File: config.mk
export PLATFORM = ihp-sg13g2
export DESIGN_NAME = risc_datapath
export DESIGN_NICKNAME = d
export VERILOG_FILES = /design/src/rtl/risc_pkg.sv /design/src/rtl/risc_alu.sv /design/src/rtl/risc_datapath.sv
export SDC_FILE = /design/constraint.sdc
export NUM_CORES = 1
export LEC_CHECK = 0
export BUFFER_PORTS_ARGS = -buffer_cell sg13g2_buf_4
export CAP_MARGIN = 20
export CORE_MARGIN = 20
export CORE_UTILIZATION = 40
export DETAILED_ROUTE_END_ITERATION = 8
export MAX_ROUTING_LAYER = Metal4
export SLEW_MARGIN = 20
export SYNTH_ARGS = -nofsm -noshare
export SYNTH_HDL_FRONTEND = slang
export SYNTH_SLANG_ARGS = --single-unit
File: constraint.sdc
create_clock -name clock -period 1.8 [get_ports clock]
set_input_delay 0.36 -clock clock [delete_from_list [all_inputs] [get_ports clock]]
set_output_delay 0.36 -clock clock [all_outputs]
set_load 0.05 [all_outputs]
File: src/rtl/risc_pkg.sv
// Shared constants, ALU opcodes and register update helper
// for the 8-bit accumulator datapath.
package risc_pkg;

   localparam int DATA_W = 8;

   localparam logic [2:0] SEL_NONE = 3'd0;
   localparam logic [2:0] SEL_AR   = 3'd1;
   localparam logic [2:0] SEL_PC   = 3'd2;
   localparam logic [2:0] SEL_DR   = 3'd3;
   localparam logic [2:0] SEL_AC   = 3'd4;
   localparam logic [2:0] SEL_IR   = 3'd5;
   localparam logic [2:0] SEL_TR   = 3'd6;
   localparam logic [2:0] SEL_MEM  = 3'd7;

   typedef enum logic [2:0] {
      ALU_AND     = 3'b000,
      ALU_ADD     = 3'b001,
      ALU_SUB     = 3'b010,
      ALU_OR      = 3'b011,
      ALU_XOR     = 3'b100,
      ALU_PASS_AC = 3'b101,
      ALU_NOT_AC  = 3'b110,
      ALU_PASS_DR = 3'b111
   } alu_mode_t;

   // Clear beats load beats increment; increment wraps mod 256.
   function automatic logic [DATA_W-1:0] reg_next(
      input logic [DATA_W-1:0] q,
      input logic [DATA_W-1:0] d,
      input logic              clr,
      input logic              ld,
      input logic              inc
   );
      logic [DATA_W-1:0] n;
      if (clr)      n = '0;
      else if (ld)  n = d;
      else if (inc) n = q + {{(DATA_W-1){1'b0}}, 1'b1};
      else          n = q;
      return n;
   endfunction

endpackage

File: src/rtl/risc_alu.sv
// Combinational ALU over AC and DR.
// Carry output exists only with RISC_DATAPATH_FLAGS_EN.
module risc_alu
   import risc_pkg::*;
(
   input  logic [2:0]        alu_mode,
   input  logic [DATA_W-1:0] a,
   input  logic [DATA_W-1:0] b,
`ifdef RISC_DATAPATH_FLAGS_EN
   output logic              carry,
`endif
   output logic [DATA_W-1:0] result
);

   alu_mode_t op;
   assign op = alu_mode_t'(alu_mode);

`ifdef RISC_DATAPATH_FLAGS_EN
   logic [DATA_W:0] wide;

   always_comb begin
      wide   = '0;
      carry  = 1'b0;
      result = '0;
      unique case (op)
         ALU_AND:     result = a & b;
         ALU_ADD: begin
            wide   = {1'b0, a} + {1'b0, b};
            result = wide[DATA_W-1:0];
            carry  = wide[DATA_W];
         end
         // Carry after subtract reads as "no borrow".
         ALU_SUB: begin
            wide   = {1'b0, a} - {1'b0, b};
            result = wide[DATA_W-1:0];
            carry  = ~wide[DATA_W];
         end
         ALU_OR:      result = a | b;
         ALU_XOR:     result = a ^ b;
         ALU_PASS_AC: result = a;
         ALU_NOT_AC:  result = ~a;
         ALU_PASS_DR: result = b;
         default:     result = '0;
      endcase
   end
`else
   always_comb begin
      result = '0;
      unique case (op)
         ALU_AND:     result = a & b;
         ALU_ADD:     result = a + b;
         ALU_SUB:     result = a - b;
         ALU_OR:      result = a | b;
         ALU_XOR:     result = a ^ b;
         ALU_PASS_AC: result = a;
         ALU_NOT_AC:  result = ~a;
         ALU_PASS_DR: result = b;
         default:     result = '0;
      endcase
   end
`endif

endmodule

File: src/rtl/risc_datapath.sv
// Common-bus accumulator datapath: registers, bus mux, ALU result reg.
// Define RISC_DATAPATH_FLAGS_EN to add the carry/zero flag outputs.
module risc_datapath
   import risc_pkg::*;
(
   input  logic              clock,
   input  logic              reset,
   input  logic              load_AR,
   input  logic              load_PC,
   input  logic              load_DR,
   input  logic              load_AC,
   input  logic              load_IR,
   input  logic              load_TR,
   input  logic              clear_AR,
   input  logic              clear_PC,
   input  logic              clear_DR,
   input  logic              clear_AC,
   input  logic              clear_TR,
   input  logic              inc_AR,
   input  logic              inc_PC,
   input  logic              inc_DR,
   input  logic              inc_AC,
   input  logic              inc_TR,
   input  logic              memory_read,
   input  logic              memory_write,
   input  logic [2:0]        bus_selectors,
   input  logic              alu_enable,
   input  logic [2:0]        alu_mode,
   input  logic [DATA_W-1:0] mem_rdata,
   output logic [DATA_W-1:0] mem_addr,
   output logic [DATA_W-1:0] mem_wdata,
   output logic              mem_we,
   output logic [DATA_W-1:0] IR,
   output logic [DATA_W-1:0] AC,
   output logic [DATA_W-1:0] PC,
   output logic [DATA_W-1:0] AR,
`ifdef RISC_DATAPATH_FLAGS_EN
   output logic              flag_c,
   output logic              flag_z,
`endif
   output logic [DATA_W-1:0] bus
);

   logic [DATA_W-1:0] DR;
   logic [DATA_W-1:0] TR;
   logic [DATA_W-1:0] R;
   logic [DATA_W-1:0] alu_result;

   always_comb begin
      bus = '0;
      unique case (bus_selectors)
         SEL_NONE: bus = '0;
         SEL_AR:   bus = AR;
         SEL_PC:   bus = PC;
         SEL_DR:   bus = DR;
         SEL_AC:   bus = AC;
         SEL_IR:   bus = IR;
         SEL_TR:   bus = TR;
         SEL_MEM:  bus = memory_read ? mem_rdata : '0;
         default:  bus = '0;
      endcase
   end

   assign mem_addr  = AR;
   assign mem_wdata = bus;
   assign mem_we    = memory_write & ~reset;

`ifdef RISC_DATAPATH_FLAGS_EN
   logic alu_carry;

   risc_alu u_alu (
      .alu_mode (alu_mode),
      .a        (AC),
      .b        (DR),
      .carry    (alu_carry),
      .result   (alu_result)
   );

   always_ff @(posedge clock or posedge reset) begin
      if (reset) begin
         flag_c <= 1'b0;
         flag_z <= 1'b0;
      end else if (alu_enable) begin
         flag_c <= alu_carry;
         flag_z <= (alu_result == '0);
      end
   end
`else
   risc_alu u_alu (
      .alu_mode (alu_mode),
      .a        (AC),
      .b        (DR),
      .result   (alu_result)
   );
`endif

   // AC takes R, never the bus; R gives one cycle of ALU latency.
   always_ff @(posedge clock or posedge reset) begin
      if (reset) begin
         AR <= '0;
         PC <= '0;
         DR <= '0;
         AC <= '0;
         IR <= '0;
         TR <= '0;
         R  <= '0;
      end else begin
         AR <= reg_next(AR, bus, clear_AR, load_AR, inc_AR);
         PC <= reg_next(PC, bus, clear_PC, load_PC, inc_PC);
         DR <= reg_next(DR, bus, clear_DR, load_DR, inc_DR);
         AC <= reg_next(AC, R,   clear_AC, load_AC, inc_AC);
         TR <= reg_next(TR, bus, clear_TR, load_TR, inc_TR);
         if (load_IR)    IR <= bus;
         if (alu_enable) R  <= alu_result;
      end
   end

endmodule

File: ihp-sg13g2_excerpts/config.mk
# Excerpt of ihp-sg13g2/config.mk
# The design's config.mk overrides what is set with ?=.
export DONT_USE_CELLS += \
sg13g2_lgcp_1 \
sg13g2_sighold \
sg13g2_slgcp_1 \
sg13g2_dfrbp_2
export CORE_MARGIN ?= 17.5
export PLACE_DENSITY ?= 0.65
export MIN_ROUTING_LAYER    ?= Metal2
export MAX_ROUTING_LAYER    ?= Metal5
File: ihp-sg13g2_excerpts/tech.lef
# Excerpt of ihp-sg13g2/lef/sg13g2_tech.lef
LAYER Metal2
  TYPE ROUTING ;
  DIRECTION VERTICAL ;
  PITCH 0.48 ;
  WIDTH 0.20 ;
END Metal2
LAYER Metal3
  TYPE ROUTING ;
  DIRECTION HORIZONTAL ;
  PITCH 0.42 ;
  WIDTH 0.20 ;
END Metal3
LAYER Metal4
  TYPE ROUTING ;
  DIRECTION VERTICAL ;
  PITCH 0.48 ;
  WIDTH 0.20 ;
END Metal4
LAYER Metal5
  TYPE ROUTING ;
  DIRECTION HORIZONTAL ;
  PITCH 0.42 ;
  WIDTH 0.20 ;
END Metal5
# Excerpt of ihp-sg13g2/lef/sg13g2_stdcell.lef
SITE CoreSite
  CLASS CORE ;
  SIZE 0.48 BY 3.78 ;
END CoreSite
File: ihp-sg13g2_excerpts/setRC.tcl
# Excerpt of ihp-sg13g2/setRC.tcl
# Resistance in kohm and capacitance in pF, per um of wire. Final timing uses extracted values instead.
set_layer_rc -layer Metal2 -resistance 2.53519E-03 -capacitance 1.69121E-04
set_layer_rc -layer Metal3 -resistance 1.54329E-03 -capacitance 1.82832E-04
set_layer_rc -layer Metal4 -resistance 6.31424E-04 -capacitance 1.66454E-04
set_layer_rc -layer Metal5 -resistance 6.84051E-04 -capacitance 8.57431E-05
set_wire_rc -signal -resistance 2.07259E-03 -capacitance 1.73072E-04
set_wire_rc -clock -resistance 2.48603E-03 -capacitance 1.44812E-04
File: ihp-sg13g2_excerpts/cells.lib
/* Parts of the Liberty data used for synthesis and timing (excerpt, values as in the source). It
   holds, for a selection of cell families, the type with the most instances after synthesis. It
   also covers part of the worst setup path after layout. Some of that path's arcs have their delay
   table, with only the index points near the path's slews and loads. Of an arc's conditions, only
   those that set its delay on the path are kept. Everything else is left out. */
/* ihp-sg13g2/lib/sg13g2_stdcell_typ_1p20V_25C.lib */
library (sg13g2_stdcell_typ_1p20V_25C) {
  delay_model : table_lookup;
  capacitive_load_unit (1,pf);
  leakage_power_unit : "1pW";
  time_unit : "1ns";
  voltage_unit : "1V";
  nom_temperature : 25;
  nom_voltage : 1.2;
  operating_conditions (sg13g2_stdcell_typ_1p20V_25C) {
    process : 1;
    temperature : 25;
    voltage : 1.2;
  }
  lu_table_template (TIMING_DELAY_7x7ds1) {
    variable_1 : input_net_transition;
    variable_2 : total_output_net_capacitance;
  }
  cell (sg13g2_a21oi_1) {
    area : 9.072;
    cell_leakage_power : 114.477;
    pin (Y) {
      direction : "output";
      function : "!((A1*A2)+B1)";
      timing () {
        related_pin : "B1";
        timing_sense : negative_unate;
        timing_type : combinational;
        when : "(A1 * !A2)";
        cell_rise (TIMING_DELAY_7x7ds1) {
          index_1 ("0.0186, 0.0966");
          index_2 ("0.001, 0.0234");
          values ( \
            "0.0442518, 0.177882", \
            "0.0714742, 0.213119" \
          );
        }
      }
    }
    pin (A1) {
      direction : "input";
      capacitance : 0.00301392;
    }
    pin (A2) {
      direction : "input";
      capacitance : 0.00304949;
    }
    pin (B1) {
      direction : "input";
      capacitance : 0.00287829;
    }
  }
  cell (sg13g2_a221oi_1) {
    area : 14.5152;
    pin (Y) {
      direction : "output";
      function : "!((A1*A2)+(B1*B2)+C1)";
      timing () {
        related_pin : "B2";
        timing_sense : negative_unate;
        timing_type : combinational;
        when : "(A1 * !A2 * B1 * !C1)";
        cell_rise (TIMING_DELAY_7x7ds1) {
          index_1 ("0.0186, 0.0966");
          index_2 ("0.001, 0.0234");
          values ( \
            "0.107336, 0.3069", \
            "0.136267, 0.33759" \
          );
        }
      }
    }
    pin (A1) {
      direction : "input";
      capacitance : 0.00296655;
    }
    pin (A2) {
      direction : "input";
      capacitance : 0.00300247;
    }
    pin (B1) {
      direction : "input";
      capacitance : 0.00292453;
    }
    pin (B2) {
      direction : "input";
      capacitance : 0.00302059;
    }
    pin (C1) {
      direction : "input";
      capacitance : 0.0028559;
    }
  }
  cell (sg13g2_buf_1) {
    area : 7.2576;
    cell_leakage_power : 110.317;
    pin (X) {
      direction : "output";
      function : "A";
    }
    pin (A) {
      direction : "input";
      capacitance : 0.00226339;
    }
  }
  cell (sg13g2_buf_2) {
    area : 9.072;
    pin (X) {
      direction : "output";
      function : "A";
      timing () {
        related_pin : "A";
        timing_sense : positive_unate;
        timing_type : combinational;
        cell_rise (TIMING_DELAY_7x7ds1) {
          index_1 ("0.0186, 0.0966, 0.174");
          index_2 ("0.001, 0.0468, 0.078");
          values ( \
            "0.0560683, 0.126202, 0.169967", \
            "0.0935084, 0.164723, 0.20844", \
            "0.117733, 0.190429, 0.234213" \
          );
        }
      }
    }
    pin (A) {
      direction : "input";
      capacitance : 0.00261926;
    }
  }
  cell (sg13g2_buf_4) {
    area : 14.5152;
    pin (X) {
      direction : "output";
      function : "A";
      timing () {
        related_pin : "A";
        timing_sense : positive_unate;
        timing_type : combinational;
        cell_rise (TIMING_DELAY_7x7ds1) {
          index_1 ("0.0186, 0.0966");
          index_2 ("0.001, 0.0936, 0.156");
          values ( \
            "0.0708627, 0.146472, 0.190494", \
            "0.112562, 0.189354, 0.233147" \
          );
        }
      }
    }
    pin (A) {
      direction : "input";
      capacitance : 0.00370215;
    }
  }
  cell (sg13g2_inv_2) {
    area : 7.2576;
    pin (Y) {
      direction : "output";
      function : "!(A)";
      timing () {
        related_pin : "A";
        timing_sense : negative_unate;
        timing_type : combinational;
        cell_fall (TIMING_DELAY_7x7ds1) {
          index_1 ("0.174, 0.3294");
          index_2 ("0.001, 0.0468, 0.078");
          values ( \
            "0.0429622, 0.15119, 0.195612", \
            "0.0539328, 0.201876, 0.259013" \
          );
        }
      }
    }
    pin (A) {
      direction : "input";
      capacitance : 0.00567488;
    }
  }
  cell (sg13g2_nor2_1) {
    area : 7.2576;
    cell_leakage_power : 82.9235;
    pin (Y) {
      direction : "output";
      function : "!(A+B)";
    }
    pin (A) {
      direction : "input";
      capacitance : 0.00304068;
    }
    pin (B) {
      direction : "input";
      capacitance : 0.00291906;
    }
  }
  cell (sg13g2_nor2b_1) {
    area : 9.072;
    pin (Y) {
      direction : "output";
      function : "!(A+!B_N)";
      timing () {
        related_pin : "A";
        timing_sense : negative_unate;
        timing_type : combinational;
        cell_fall (TIMING_DELAY_7x7ds1) {
          index_1 ("0.0186, 0.0966");
          index_2 ("0.001, 0.0234");
          values ( \
            "0.0218649, 0.0737125", \
            "0.0430792, 0.119788" \
          );
        }
      }
    }
    pin (A) {
      direction : "input";
      capacitance : 0.00292348;
    }
    pin (B_N) {
      direction : "input";
      capacitance : 0.00226593;
    }
  }
  cell (sg13g2_o21ai_1) {
    area : 9.072;
    pin (Y) {
      direction : "output";
      function : "!((A1+A2)*B1)";
      timing () {
        related_pin : "A2";
        timing_sense : negative_unate;
        timing_type : combinational;
        cell_fall (TIMING_DELAY_7x7ds1) {
          index_1 ("0.0966, 0.174, 0.3294");
          index_2 ("0.001, 0.0234");
          values ( \
            "0.0625656, 0.168741", \
            "0.0752713, 0.197652", \
            "0.0903018, 0.244209" \
          );
        }
      }
    }
    pin (A1) {
      direction : "input";
      capacitance : 0.00337155;
    }
    pin (A2) {
      direction : "input";
      capacitance : 0.0033406;
    }
    pin (B1) {
      direction : "input";
      capacitance : 0.00320963;
    }
  }
}
# Word-level counts from Yosys, hierarchy flattened
# Cells that the tools add are included.
[word_totals]
in_bits = 35
regBits = 56
wordCells = 59
output_inout_bits = 57
[op_classes]
muxes = 18
n_addsub = 7
reduce_logical = 7
bitwise = 6
eq_ne = 14
[ops]
columns = ["cell", "count"]
rows = [
  ["$mux W8", 16],
  ["$pmux W8 S8", 2],
  ["$add A8 B1 Y8 const B", 5],
  ["$eq A3 B3 Y1 const B", 8],
  ["$reduce_bool A3 Y1", 5],
  ["$eq A3 B2 Y1 const B", 4],
  ["$add A8 B8 Y8", 1],
  ["$and A8 B8 Y8", 1],
  ["$not A8 Y8", 1],
  ["$or A8 B8 Y8", 1],
  ["$sub A8 B8 Y8", 1],
  ["$xor A8 B8 Y8", 1],
  ["$eq A3 B1 Y1 const B", 2],
  ["$logic_not A3 Y1", 2],
  ["$and A1 B1 Y1", 1],
  ["$not A1 Y1", 1],
]

# Logic depth before layout (Yosys ltp)
[logic_depth]
ltp_word = 4
mapped_depth = 11

# Hierarchy
# From an unflattened synthesis, not the netlist that was laid out.
[unflattened]
cells_unflattened = 599
hier_area_um2 = 8550.4
[by_module_without_submodules]
columns = ["module", "instances", "area_per_inst_um2", "cells_each", "seq_area_each_um2"]
rows = [
  ["risc_datapath", 1, 6758.2, 424, 2743.4],
  ["risc_alu", 1, 1792.2, 175, 0.0],
]

# Worst setup path before layout
# OpenSTA, ideal clock, no wires.
[synth_timing]
path_type = "input -> output"
startpoint = "in bus_selectors[1]"
endpoint = "out mem_wdata[3]"
slack_ns = -0.284
path_buffers = 3
cell_stages = 6
arrival_ns = 1.724
path_cell_list = "buf_1 -> buf_1 -> nor2b_1 -> a22oi_1 -> a21oi_1 -> buf_1"
[synth_between]
elab_chain_cells = 2
[synth_rtl]
columns = ["item", "line", "source"]
rows = [
  ["from (decl)", "risc_datapath.sv:26", "input logic [2:0] bus_selectors,"],
  ["$eq A3 B3 Y1 (tied with other cells)", "risc_datapath.sv:51", "unique case (bus_selectors)"],
  ["$pmux W8 S8 (*)", "risc_datapath.sv:51", ""],
  ["to (decl)", "risc_datapath.sv:31", "output logic [DATA_W-1:0] mem_wdata,"],
]
# Every way passes the cells marked *; elsewhere a longest branch is shown, timed or not.

# Final worst setup path
[layout_timing]
startpoint = "in bus_selectors[1]"
endpoint = "out bus[7]"
[layout_between]
elab_chain_cells = 2
[layout_rtl]
columns = ["item", "line", "source"]
rows = [
  ["$eq A3 B3 Y1 (tied with other cells)", "risc_datapath.sv:51", ""],
  ["$pmux W8 S8 (*)", "risc_datapath.sv:51", ""],
  ["to (decl)", "risc_datapath.sv:41", "output logic [DATA_W-1:0] bus"],
]
# Marks and branches as above.

# Cells and area after synthesis, for the excerpt's cell types
[synth_cells_by_type]
columns = ["cell", "count", "area_um2"]
rows = [
  ["nor2_1", 125, 907.2],
  ["a21oi_1", 74, 671.3],
  ["buf_1", 64, 464.5],
  ["o21ai_1", 24, 217.7],
  ["nor2b_1", 10, 90.7],
  ["a221oi_1", 5, 72.6],
  ["buf_4", 5, 72.6],
  ["buf_2", 3, 27.2],
  ["other types (25)", 291, 5486.3],
  ["total", 601, 8010.1],
]

# Worst setup path after layout, arc by arc
# Loads are pin plus wire capacitance. Wire resistance can move a delay away from a plain table lookup.
[layout_launch]
path_type = "input -> output"
input_arrival_ns = 0.3600
[layout_path_arcs]
columns = ["cell", "pins", "edges", "input_wire_delay_ns", "input_transition_ns", "load_cap_pF", "cell_delay_ns"]
rows = [
  ["buf_4", "A to X", "rise to rise", 0.0001, 0.0002, 0.0354, 0.0887],
  ["buf_2", "A to X", "rise to rise", 0.0007, 0.0496, 0.0309, 0.1166],
  ["nor2b_1", "A to Y", "rise to fall", 0.0007, 0.0725, 0.0039, 0.0454],
  ["a21oi_1", "B1 to Y", "fall to rise", 0.0000, 0.0293, 0.0105, 0.1048],
  ["o21ai_1", "A2 to Y", "rise to fall", 0.0002, 0.1108, 0.0060, 0.0894],
  ["a221oi_1", "B2 to Y", "fall to rise", 0.0001, 0.0756, 0.0133, 0.2391],
  ["inv_2", "A to Y", "rise to fall", 0.0003, 0.2263, 0.0427, 0.1559],
  ["buf_4", "A to X", "fall to fall", 0.0012, 0.1295, 0.0558, 0.1488],
]
[layout_path_end]
arrival_ns = 1.3528
required_ns = 1.4400
slack_ns = 0.0872

==> flow_metrics.py <==
metrics = {
    "synth": {
        "yosysWarnings": 1,
        "syn_area_mm2": 0.00801,
        "synth_nets": 636,
        "synthDistinctLibCells": 33,
        "syn_avg_cell_area_um2": 13.3,
        "synth_cells": 601,
        "ys.flop_type": "dfrbpq_1",
        "ys_seq_area_share_pct": 34.2,
        "synth_seq_cells": 56,
    },
    "route": {
        "vias_per_cell": 6.09,
        "dr.first_iter.drc_count": 320,
        "ant_nets": 0,
        "drt-wirelength-per-cell_um": 27.6,
        "drcViolationCount": 0,
        "wl_um": 19600,
        "via_count": 4336,
        "firstDrtPassIters": 4,
    },
    "cts": {
        "clockBufferDepth": 2,
        "clkSinkCount": 56,
        "cts_tree": "done",
        "cts_buffers": 9,
        "htree_levels": 3,
        "clock_latency_ns": 0.18,
        "path_clk_slew_ns": 0.03,
        "clock_tree.root_cell": "buf_8",
    },
    "floorplanning": {
        "die_area_mm2": 0.0329,
        "initial_core_util_pct": 41.7,
        "chipWidth_um": 182,
        "fp.dieH_um": 182,
        "ios": 92,
        "rows": 36,
        "nWellTaps": 0,
        "core_mm2": 0.0192,
    },
    "sta": {
        "finalMaxSlewViolations": 0,
        "tightest_slew_ns": 0.234,
        "relSlewSlack_pct": 90.7,
        "min_period_ns": 1.71,
        "clock.fmax_ghz": 0.584,
        "rsz0062_at_grt": "true",
        "drv_fanout": 0,
        "final.setup.worst_slack_ns": 0.0872,
        "finClkSkew_ns": 0.00320,
        "finalHoldViolCount": 0,
        "setup-violations-final": 0,
        "period_share_pct": 95.2,
    },
    "final_layout": {
        "area_growth_pct": 20.3,
        "fill_cells": 1138,
        "multi_input_area_mm2": 0.00457,
        "final_area_mm2": 0.00964,
        "layout_common_cells": "125 x nor2_1, 91 x buf_4, 72 x a21oi_1",
        "seqCellArea_mm2": 0.00274,
        "nets": 749,
        "layout_commonest_cell": "nor2_1",
        "drive_gt1_share_pct": 18.4,
        "antennaDiodeCount": 0,
    },
    "worst_hold_path": {
        "min_path_type": "register to register",
    },
    "global_routing": {
        "grt_pass1_wl_um": 30100,
        "top_usage_layer": "Metal2",
        "grt_use_total_pct": 11.0,
        "metal3_usage_pct": 12.7,
        "grt_util_metal4_pct": 0.163,
        "grt_max_degree": 9,
        "grt_pass1_vias": 4403,
        "use_metal2_pct": 19.6,
        "grt-ovfl-total": 0,
        "antenna_found_initial": 0,
    },
    "outcome": {
        "outcome": "complete, no violations",
    },
    "setup_path": {
        "crit_fanout": 7,
        "crit_required_ns": 1.44,
        "cp-start-kind": "input port",
        "critical_path_class": "input port to primary output",
        "crit_path_end_kind": "primary output",
        "cp.arrival_ns": 1.35,
        "ff2ff_setup_slack_ns": 0.10,
    },
    "power": {
        "max-vdd-ir-drop_mv": 17.3,
        "power_density_mw_per_mm2": 355,
        "p_leak_nw": 655,
    },
    "placed_design": {
        "routabilityCongestion": 0.697,
        "postPlaceCellArea_mm2": 0.00932,
        "place_ws_ns": -0.00587,
        "port_buffers": 91,
        "dp_hpwl_um": 15900,
    },
    "job": {
        "cap_violations": 0,
    },
}
## per-layer routing
| layer | vias up | wire [um] |
|---|---|---|
| Metal1 | 2263 | - |
| Metal2 | 1948 | 10100 |
| Metal3 | 125 | 8840 |
| Metal4 | 0 | 694 |
| Metal5 | - | 0 |
## path summary, 6_finish.rpt
path,from,to,cells past startpoint
setup / recovery,bus_selectors[1],bus[7],8
max in group asynchronous,reset,AR[4],4
min in group asynchronous,reset,DR[7],2
hold reg to reg,R[4],R[4],2
setup reg to reg,AC[1],R[7],9
hold / removal,R[4],R[4],2
## power breakdown
group / internal (W) / switching (W) / total [W]
sequential: 0.00181 / 0.0000777 / 0.00189
combinational: 0.000359 / 0.000491 / 0.000851
clock: 0.000369 / 0.000309 / 0.000679
## timing repair
action,CTS,global route
setup buffers,3,5
pin swaps,1,4
setup endpoints to repair,2,9
hold buffers,0,0
resized for setup,0,4
## Yosys cell counts, drive strengths merged, types with 9 or more instances
cell | number | share of area, %
and2 | 13 | 1.5
o21ai | 24 | 2.7
xnor2 | 41 | 7.4
buf | 74 | 7.6
dfrbpq | 56 | 34
nand2 | 34 | 3.1
nor2 | 127 | 12
xor2 | 18 | 3.3
inv | 18 | 1.2
nand4 | 13 | 1.8
nor3 | 10 | 1.1
nand3 | 19 | 2.2
a22oi | 13 | 1.8
nor2b | 11 | 1.3
a21o | 9 | 1.4
a21oi | 74 | 8.4
mux2 | 14 | 3.2
## state kept, by name (all words and copies together), names as in the netlist
name / count
R: 8
IR: 8
AC: 8
PC: 8
AR: 8
TR: 8
DR: 8
## worst max-delay path, stage by stage
cell	delay, ns
buf_4	0.09
buf_2	0.12
nor2b_1	0.05
a21oi_1	0.10
o21ai_1	0.09
a221oi_1	0.24
inv_2	0.16
buf_4	0.15
## final cells by class
type / count / area share [%]
inverter: 18 / 1.07
sequential: 56 / 28.5
clock buffer: 9 / 2.20
timing repair buffer: 176 / 20.8
multi-input combinational: 453 / 47.5
## through the flow
stage | total power (W) | instances | hold WS, ns | util (%) | setup TNS (ns)
after floorplan | 0.00245 | 601 | 0.276 | - | -0.0667
after global routing | 0.00354 | 712 | 0.317 | 50.2 | -0.0192
after CTS | 0.00342 | 707 | 0.303 | 49.8 | 0
after detailed placement | 0.00274 | 695 | 0.294 | 48.5 | -0.00587
after global placement | 0.00272 | 695 | 0.289 | 48.5 | 0
final | 0.00342 | 712 | 0.301 | 50.2 | 0
## cells by family after synthesis
group	after synthesis	synth area share, %
flip-flops	56	34.2
buffers and inverters	92	8.86
AND/OR/NAND/NOR	251	25.9
multiplexers	18	5.07
XOR/XNOR	59	10.7
AO/OA/AOI/OAI	125	15.2
No activity file was read; power rests on OpenSTA's default activity.
